--- src/rtl/bit_sync_filter_pulse.sv ---
// Multi-channel level synchroniser with per-channel glitch filter
// and registered edge-pulse generator.
module bit_sync_filter_pulse #(
  parameter int BUS_WIDTH     = 4,
  parameter int NUM_STAGES    = 2,
  parameter int FILTER_CYCLES = 3,
  parameter int EDGE_MODE     = 2
) (
  input  logic                 CLK,
  input  logic                 RST_n,
  input  logic                 EN,
  input  logic [BUS_WIDTH-1:0] ASYNC,
  output logic [BUS_WIDTH-1:0] SYNC,
  output logic [BUS_WIDTH-1:0] STABLE,
  output logic [BUS_WIDTH-1:0] PULSE
);

  localparam int CW =
    (FILTER_CYCLES > 1) ? $clog2(FILTER_CYCLES) : 1;
  localparam logic [CW-1:0] CNT_LAST = CW'(FILTER_CYCLES - 1);
  localparam logic CNT_ONE_MSB = 1'b0;
  localparam logic [CW-1:0] CNT_ONE = CW'(1);
  localparam logic RISE_EN = (EDGE_MODE != 1);
  localparam logic FALL_EN = (EDGE_MODE != 0);

  logic [NUM_STAGES-1:0][BUS_WIDTH-1:0] chain;

  always_ff @(posedge CLK or negedge RST_n) begin
    if (!RST_n) begin
      chain <= '0;
    end else begin
      chain <= {chain[NUM_STAGES-2:0], ASYNC};
    end
  end

  assign SYNC = chain[NUM_STAGES-1];

  for (genvar i = 0; i < BUS_WIDTH; i++) begin : g_ch
    logic [CW-1:0] cnt;
    logic          stable_q;
    logic          pulse_q;
    logic          differ;
    logic          expire;
    logic          hit;

    always_comb begin
      differ = SYNC[i] ^ stable_q;
      expire = differ && (cnt == CNT_LAST);
      hit    = 1'b0;
      unique case (1'b1)
        SYNC[i]:  hit = RISE_EN;
        !SYNC[i]: hit = FALL_EN;
        default:  hit = 1'b0;
      endcase
    end

    // Pulse is registered with the STABLE update so both
    // are visible in the same cycle.
    always_ff @(posedge CLK or negedge RST_n) begin
      if (!RST_n) begin
        cnt      <= '0;
        stable_q <= 1'b0;
        pulse_q  <= 1'b0;
      end else if (!EN || !differ) begin
        cnt      <= '0;
        pulse_q  <= 1'b0;
      end else if (expire) begin
        cnt      <= '0;
        stable_q <= SYNC[i];
        pulse_q  <= hit;
      end else begin
        cnt      <= cnt + CNT_ONE;
        pulse_q  <= CNT_ONE_MSB;
      end
    end

    assign STABLE[i] = stable_q;
    assign PULSE[i]  = pulse_q;
  end

endmodule

--- config.mk ---
export PLATFORM = asap7
export DESIGN_NAME = bit_sync_filter_pulse
export DESIGN_NICKNAME = d
export VERILOG_FILES = /design/src/rtl/bit_sync_filter_pulse.sv
export SDC_FILE = /design/constraint.sdc
export NUM_CORES = 1
export LEC_CHECK = 0
export ABC_AREA = 1
export BUFFER_PORTS_ARGS = -buffer_cell BUFx2_ASAP7_75t_R
export CORE_MARGIN = 2.5
export CORE_UTILIZATION = 55
export CORNER = WC
export DETAILED_ROUTE_END_ITERATION = 10
export PLACE_DENSITY = 0.91
export SYNTH_ARGS = -nofsm -noshare
export SYNTH_HDL_FRONTEND = slang
export SYNTH_SLANG_ARGS = --single-unit
--- constraint.sdc ---
# times in ps, capacitances in fF
create_clock -name CLK -period 390 [get_ports CLK]
set_input_delay 58.5 -clock CLK [delete_from_list [all_inputs] [get_ports CLK]]
set_output_delay 58.5 -clock CLK [all_outputs]
set_load 1 [all_outputs]
==> flow_metrics.tcl, run 1 <==
set metrics [dict create \
    tritoncts "done" \
    p_leak_nw 166 \
    gr-total-overflow 0 \
    hold_class "input port to async pin" \
    synth_most_common_cell "DFFASRHQNx1" \
    h-tree-depth 1 \
    syn2layout_area_growth_pct 22.3 \
    ys_ff_latch 24 \
    core_area_um2 25.5 \
    post_drt_wl_per_cell_um 1.30 \
    port-buffer-count 18 \
    yosysWarningCount 1 \
    powerDensity_mw_per_mm2 6940 \
    vias 866 \
    drc_errors 0 \
    cts_resized 0 \
    fin_tns_setup_ps 0 \
    syn-cell-area_um2 15.4 \
    cts.sinks 24 \
    dr.first_iter.drc_count 24 \
    grt_pass1_vias 772 \
    grt_usage 0.0273 \
    synth_commonest_cells "24 x DFFASRHQNx1, 12 x BUFx2, 12 x INVx1" \
    cts_hold_buf 7 \
    drt-pass1-iter-count 2 \
    syn_inst 98 \
    layout.nets 148 \
    final_layout_size_suffix_gt1_frac 0.414 \
    setup_viol 0 \
    ios 19 \
    num_rows 18 \
    synthArstFlopShare 1.00 \
    power_mw 0.131 \
    postSynthAreaPerCell_um2 0.158 \
    peakVddDrop_mv 4.28 \
    grt_pass1_wl_um 380 \
    grt_max_degree 25 \
    hpwlAfterDp_um 195 \
    synth_area_leaders "DFFASRHQNx1 59%, AOI21x1 6.0%, BUFx2 5.7%" \
    yosys.area.top_type "DFFASRHQNx1" \
    ant_nets 0 \
    required_ps 332 \
    final.period_utilization 0.813 \
    gr-usage-m2 0.0568 \
    ys_seq_area_frac 0.589 \
    rsz0062_at_grt "no" \
    final_util 0.742 \
    wl_um 229 \
    fmax_ghz 3.16 \
    crit_type "flip-flop to output port" \
    whs_ps 20.0 \
    cts_buffers 3 \
    fin_cells 176 \
    slew_headroom 0.506 \
    grt_busiest_layer "M2" \
    fp.dieH_um 10.3 \
    use_m3 0.0523 \
    critPathMaxStageDelay_ps 129 \
    vias_per_cell 4.92 \
    slowest_stage "DFFASRHQNx1" \
    crit_family "flip-flops" \
    ys_types 15 \
    m4_usage 0.0167 \
    synth_flop_cell "DFFASRHQNx1" \
    path_clk_slew_ps 64 \
    skew_ps 8.05 \
    crit_buf_inv 2 \
    arrival_ps 258 \
    postCtsSetupRepairBufs 0 \
    cp_cell_sequence "INVx5 -> BUFx2" \
    finalCriticalPeriod_ps 317 \
    worst_pin_slew_ps 158 \
    crit_path_start_kind "flip-flop" \
    critPathCaptureType "output port" \
    outcome "completed" \
    yosysTopAreaCellShare 0.589 \
    start_util 0.607 \
    dieArea_um2 106 \
    n_antenna_cell 0 \
    clk_latency_ps 73 \
    hold_violations 0 \
    drv_slew 0 \
    dp.cells 163 \
    cp_max_fo 4 \
    dieWidth_um 10.3 \
    cts-root-buf "BUFx2" \
    clockBufferDepth 2 \
    max_cap_viol_count 0 \
    gp_congestion 0.444 \
]
==> power by group <==
part           switching [mW]  internal [mW]  total [mW]
Sequential            0.00891         0.0540      0.0630
Combinational          0.0253         0.0184      0.0438
Clock                  0.0170        0.00716      0.0241
==> cell usage in the layout (no fill, tap or decap) <==
| cell type | count |
|---|---|
| INVx1 | 12 |
| BUFx2 | 30 |
| INVx5 | 1 |
| INVx3 | 6 |
| AND2x2 | 4 |
| AND4x1 | 2 |
| AOI21x1 | 8 |
| AND4x2 | 2 |
| TIEHIx1 | 24 |
| AND3x2 | 8 |
| DFFASRHQNx1 | 24 |
| NOR2x2 | 4 |
| NOR2x1 | 4 |
| NAND2x1 | 8 |
| INVx4 | 3 |
==> sequential cells by signal (all words and copies together), names as in the netlist <==
signal / count
SYNC: 4
g_ch.stable_q: 4
chain: 4
g_ch.pulse_q: 4
g_ch.cnt: 8
==> path summary, 6_finish.rpt <==
path                                  startpoint             end  slack (ps)  depth (start not counted)
worst max-delay path            g_ch[3].stable_q       STABLE[3]          73                          2
worst min-delay path                       RST_n        chain[2]          20                          2
worst max register to register  g_ch[0].stable_q  g_ch[0].cnt[1]         116                          4
worst min register to register          chain[1]         SYNC[1]          66                          1
max in group asynchronous                  RST_n  g_ch[1].cnt[1]         325                          2
min in group CLK                        ASYNC[2]        chain[2]          25                          3
==> per-layer routing <==
layer | vias up | wire length [um]
M7 | - | 0
M6 | 0 | 0
M5 | 0 | 8
M4 | 12 | 25
M3 | 45 | 117
M2 | 466 | 77
M1 | 343 | -
==> final cells by class <==
cell class | count | area [um2]
Clock buffer | 3 | 0.219
Clock inverter | 1 | 0.0729
Fill cell | 136 | 6.58
Inverter | 21 | 1.25
Multi-Input combinational cell | 40 | 4.17
Sequential cell | 24 | 9.10
Tap cell | 36 | 1.05
Tie cell | 24 | 1.05
Timing Repair Buffer | 27 | 1.97
==> metrics by stage <==
| step | cell area (um2) | setup WS, ps |
|---|---|---|
| final | 18.9 | 73.1 |
| after global routing | 18.9 | 58.9 |
| after CTS | 18.7 | 71.0 |
| after detailed placement | 17.9 | 121 |
| after global placement | 17.9 | 125 |
| after floorplan | 16.4 | 132 |
==> kinds of logic (layout without fill, tap and decap cells) <==
family | count (synthesis) | count (layout) | share of synthesized area
flip-flops | 24 | 24 | 0.589
other | 1 | 24 | 0.00283
buffers and inverters | 33 | 52 | 0.138
AO/OA/AOI/OAI | 8 | 8 | 0.0604
AND/OR/NAND/NOR | 32 | 32 | 0.210
Power figures use the tool's default switching activity.
==> run 2, diff against run 1 <==
- clock period: 390 -> 310 ps (I/O delays scaled with it)
==> flow_metrics.tcl, run 2 (same netlist as run 1, synthesis figures left out) <==
set metrics [dict create \
    gp_congestion 0.444 \
    clk_latency_ps 73 \
    fp.dieH_um 10.3 \
    final.period_utilization 0.963 \
    gr-total-overflow 0 \
    final_layout_size_suffix_gt1_frac 0.450 \
    slowest_stage "DFFASRHQNx1" \
    worst_pin_slew_ps 153 \
    cp_cell_sequence "INVx4 -> BUFx2" \
    drc_errors 0 \
    final_common_cell "BUFx2" \
    start_util 0.607 \
    r2r-end "g_ch[2].cnt[1]" \
    vias_per_cell 4.82 \
    grt_max_degree 25 \
    grt_usage 0.0278 \
    critPathCaptureType "output port" \
    core_area_um2 25.5 \
    fmax_ghz 3.35 \
    grt_pass1_wl_um 388 \
    m3WireLength_um 130 \
    largest_register_ffs 8 \
    cts.sinks 24 \
    post_drt_wl_per_cell_um 1.30 \
    outcome "completed" \
    skew_ps 8.29 \
    h-tree-depth 1 \
    top_layer "M5" \
    dp.cells 163 \
    crit_path_start_kind "flip-flop" \
    crit_family "flip-flops" \
    critPathMaxStageDelay_ps 122 \
    fin_cells 185 \
    hold_violations 0 \
    post-route-cell-area_um2 19.6 \
    syn2layout_area_growth_pct 26.8 \
    crit_type "flip-flop to output port" \
    dr_wl_m4_um 22 \
    setup_viol 0 \
    required_ps 264 \
    hpwlAfterDp_um 194 \
    n_antenna_cell 0 \
    r2r_setup_slack_ps 16 \
    vias 891 \
    p_leak_nw 178 \
    rsz0062_at_grt "yes" \
    num_rows 18 \
    crit_buf_inv 2 \
    ios 19 \
    top_register "g_ch.cnt" \
    final_cell_mix "36 x BUFx2, 24 x DFFASRHQNx1, 24 x TIEHIx1, 12 x INVx1" \
    clockBufferDepth 2 \
    drt-pass1-iter-count 2 \
    port-buffer-count 18 \
    max_cap_viol_count 0 \
    finalCriticalPeriod_ps 299 \
    cp_max_fo 4 \
    powerDensity_mw_per_mm2 9020 \
    tritoncts "done" \
    arrival_ps 252 \
    r2r_cells 5 \
    layout.nets 157 \
    reg2reg_from "g_ch[2].stable_q" \
    worst_slack_ps 11.4 \
    wl_m2_um 80 \
    cts-root-buf "BUFx2" \
    ant_nets 0 \
    dp_worst_setup_slack_ps 40.6 \
    dieArea_um2 106 \
    dr.first_iter.drc_count 31 \
    peakVddDrop_mv 4.87 \
    drv_slew 0 \
    path_clk_slew_ps 65 \
    grt_pass1_vias 785 \
    cts_buffers 3 \
    dieWidth_um 10.3 \
    slew_headroom 0.522 \
    dpl_cell_area_um2 17.9 \
    wl_um 240 \
    hold_class "input port to async pin" \
]
-- run 2: cell types whose count changed in the layout (fill, tap and decap cells not counted) --
cell   before  now
BUFx2      30   36
BUFx3       0    3
-- run 2: through the flow --
stage               power, mW  utilization  hold slack, ps  TNS (ps)
finish                  0.177        0.769            7.44         0
global route            0.184        0.769            4.99     -1.63
CTS                     0.167        0.742            8.42         0
detailed placement      0.136        0.704            53.4         0
global placement        0.133        0.704            53.3         0
floorplan               0.127            -            18.3         0
-- run 2: worst max-delay path by stage --
stage               slack (ps)        startpoint  cells past startpoint              to
floorplan                   52  g_ch[3].stable_q                      4  g_ch[3].cnt[0]
finish                      11  g_ch[0].stable_q                      2       STABLE[0]
detailed placement          41  g_ch[3].stable_q                      4  g_ch[3].cnt[1]
global placement            45  g_ch[3].stable_q                      4  g_ch[3].cnt[1]
CTS                          3  g_ch[3].stable_q                      2       STABLE[3]
global route                -2  g_ch[3].stable_q                      2       STABLE[3]
-- run 2: worst register-to-register path: stages, from the launching register on --
cell	delay (ps)
DFFASRHQNx1	125
INVx4	22
BUFx2	31
NAND2x1	15
AOI21x1	33
AND3x2	51
-- run 2: cell type report --
type	instances	area [um2]
Clock buffer	3	0.219
Clock inverter	1	0.0729
Fill cell	131	5.88
Inverter	21	1.25
Multi-Input combinational cell	40	4.17
Sequential cell	24	9.10
Tap cell	36	1.05
Tie cell	24	1.05
Timing Repair Buffer	36	2.67
-- run 2: layer usage --
metal / up-vias / GRT usage
M6: 0 / 0
M3: 44 / 0.0540
M7: - / 0
M2: 474 / 0.0565
M4: 12 / 0.0174
M1: 361 / -
M5: 0 / 0.00785
-- run 2: where the power goes --
group | switching [mW] | total [mW] | leakage, nW | internal (mW)
logic | 0.0350 | 0.0675 | 123 | 0.0323
registers | 0.0107 | 0.0787 | 51.7 | 0.0680
clock network | 0.0215 | 0.0306 | 3.89 | 0.00901
total | 0.0673 | 0.177 | 178 | 0.109
-- run 2: timing repair --
item / in CTS / in global routing
setup buffers: 0 / 9
hold endpoints to repair: 28 / 0
hold buffers: 9 / 0
setup endpoints to repair: 0 / 6
resized for setup: 0 / 2
==> run 3, diff against run 2 <==
- ABC_AREA: 1 -> unset
- CORE_UTILIZATION: 55 -> 40
- PLACE_DENSITY: 0.91 -> 0.74
==> flow_metrics.tcl, run 3 <==
set metrics [dict create \
    synth_most_common_cell "DFFASRHQNx1" \
    reg2reg_from "SYNC[1]" \
    syn-cell-area_um2 14.5 \
    arrival_ps 253 \
    finalCriticalPeriod_ps 300 \
    slew_headroom 0.517 \
    rsz0062_at_grt "no" \
    ant_nets 0 \
    layout.nets 141 \
    ys_seq_area_frac 0.627 \
    fin_cells 175 \
    hpwlAfterDp_um 181 \
    grt_usage 0.0233 \
    final_common_cell "BUFx2" \
    grt_max_degree 25 \
    ys_ff_latch 24 \
    ys_types 16 \
    r2r_setup_slack_ps 59 \
    clockBufferDepth 2 \
    synth_commonest_cells "24 x DFFASRHQNx1, 21 x INVx1, 12 x BUFx2" \
    post_drt_wl_per_cell_um 1.26 \
    hold_violations 0 \
    peakVddDrop_mv 2.84 \
    yosysTopAreaCellShare 0.627 \
    synth_area_leaders "DFFASRHQNx1 63%, INVx1 6.3%, BUFx2 6.0%" \
    num_rows 21 \
    cts_resized 0 \
    slowest_stage "DFFASRHQNx1" \
    internal-power_mw 0.113 \
    vias 834 \
    tritoncts "done" \
    r2r_cells 2 \
    dp_worst_setup_slack_ps 61.9 \
    cts_buffers 3 \
    yosysWarningCount 1 \
    skew_ps 8.36 \
    max_cap_viol_count 0 \
    postSynthAreaPerCell_um2 0.158 \
    largest_register_ffs 8 \
    outcome "completed" \
    pwr-share-clk 0.179 \
    worst_pin_slew_ps 155 \
    m3WireLength_um 115 \
    critPathCaptureType "output port" \
    dieWidth_um 11.0 \
    worst_slack_ps 10.2 \
    dr.first_iter.drc_count 3 \
    cp_max_fo 2 \
    ios 19 \
    top_register "g_ch.cnt" \
    gr-total-overflow 0 \
    port-buffer-count 18 \
    syn_inst 92 \
    vias_per_cell 4.77 \
    hold_depth 2 \
    grt_pass1_vias 829 \
    cp_cell_sequence "INVx4 -> BUFx2" \
    whs_endpoint "g_ch[3].cnt[1]" \
    cts.sinks 24 \
    drv_slew 0 \
    n_antenna_cell 0 \
    r2r-end "g_ch[1].cnt[0]" \
    p_sw_frac 0.339 \
    critPathMaxStageDelay_ps 130 \
    drt-pass1-iter-count 3 \
    wl_um 220 \
    final_util 0.534 \
    dp.cells 162 \
    required_ps 264 \
    crit_type "flip-flop to output port" \
    final_cell_mix "30 x BUFx2, 24 x DFFASRHQNx1, 24 x TIEHIx1, 21 x INVx1, 5 x AND3x1" \
    core_area_um2 33.7 \
    crit_path_start_kind "flip-flop" \
    p_comb_frac 0.316 \
    synth_flop_cell "DFFASRHQNx1" \
    p_leak_nw 144 \
    grt_pass1_wl_um 367 \
    whs_ps 4.17 \
    fin_tns_setup_ps 0 \
    h-tree-depth 1 \
    switchingPower_mw 0.0582 \
    hold_start "EN" \
    path_clk_slew_ps 65 \
    clk_latency_ps 74 \
    start_util 0.431 \
    wl_m2_um 69 \
    fmax_ghz 3.34 \
    powerDensity_mw_per_mm2 9530 \
    hold_class "input port to flip-flop" \
    fp.dieH_um 11.0 \
    final.period_utilization 0.967 \
    gp_congestion 0.458 \
    setup_viol 0 \
    dr_wl_m4_um 18 \
    dieArea_um2 122 \
    syn2layout_area_growth_pct 23.9 \
    synthArstFlopShare 1.00 \
    sequentialPowerShare 0.505 \
    cts-root-buf "BUFx2" \
    final_layout_size_suffix_gt1_frac 0.353 \
    yosys.area.top_type "DFFASRHQNx1" \
    drc_errors 0 \
]
run 3: changes by cell type after synthesis, sizes merged:
cell and change:
NAND2 -7, OR4 +3, XOR2 +4, INV +4, AO21 +1, OA21 +4, AND3 -3, AOI21 -8
AND4 +3, NOR2 -8, BUF +1
run 3: repair_timing:
| item | CTS | global route |
|---|---|---|
| endpoints found under the setup margin | 0 | 0 |
| hold endpoints to repair | 28 | 0 |
| hold buffers | 9 | 0 |
| setup buffers | 0 | 0 |
run 3: cells by family after synthesis:
family,after synthesis,share of synthesized area
buf+inv,38,0.154
simple gates,20,0.135
flops,24,0.627
xor+xnor,4,0.0482
other cells,1,0.00301
compound gates,5,0.0341
run 3: metrics by stage:
stage,power (mW),area [um2]
6_report,0.171,18.0
5_1_grt,0.178,18.0
4_1_cts,0.173,18.0
3_5_place_dp,0.142,17.0
3_3_place_gp,0.140,17.0
2_1_floorplan,0.133,15.5
run 3: layout make-up:
cell class / instances / area, um2
multi-input combinational: 29 / 3.15
tap: 42 / 1.22
tie: 24 / 1.05
timing repair buffer: 27 / 1.97
clock inverter: 1 / 0.0729
fill: 182 / 15.7
clock buffer: 3 / 0.219
sequential: 24 / 9.10
inverter: 25 / 1.21
run 3: worst max-delay path by stage:
stage / slack (ps) / to / cells after the start / start
2_1_floorplan: 71 / g_ch[1].cnt[0] / 2 / SYNC[1]
3_3_place_gp: 69 / g_ch[2].cnt[0] / 2 / SYNC[2]
3_5_place_dp: 62 / g_ch[1].cnt[0] / 2 / SYNC[1]
4_1_cts: 7 / SYNC[1] / 2 / SYNC[1]
5_1_grt: 1 / STABLE[3] / 2 / g_ch[3].stable_q
6_report: 10 / SYNC[1] / 2 / SYNC[1]
run 3: worst max-delay path, delay by kind of cell (launching register included):
family	cells	cell delay [ps]
buffers and inverters	2	49
DFF	1	130
run 3: power groups by stage:
stage | sequential [mW] | clock (mW) | combinational, mW
finish | 0.0866 | 0.0306 | 0.0542
global route | 0.0877 | 0.0325 | 0.0579
CTS | 0.0867 | 0.0311 | 0.0552
detailed placement | 0.0885 | 0 | 0.0536
global placement | 0.0879 | 0 | 0.0520
floorplan | 0.0871 | 0 | 0.0463
run 3: layer usage:
layer / share of wire / global-route usage
M2: 0.31 / 0.0397
M3: 0.52 / 0.0506
M4: 0.082 / 0.00947
M5: 0.077 / 0.0140
M6: 0 / 0
M7: 0 / 0
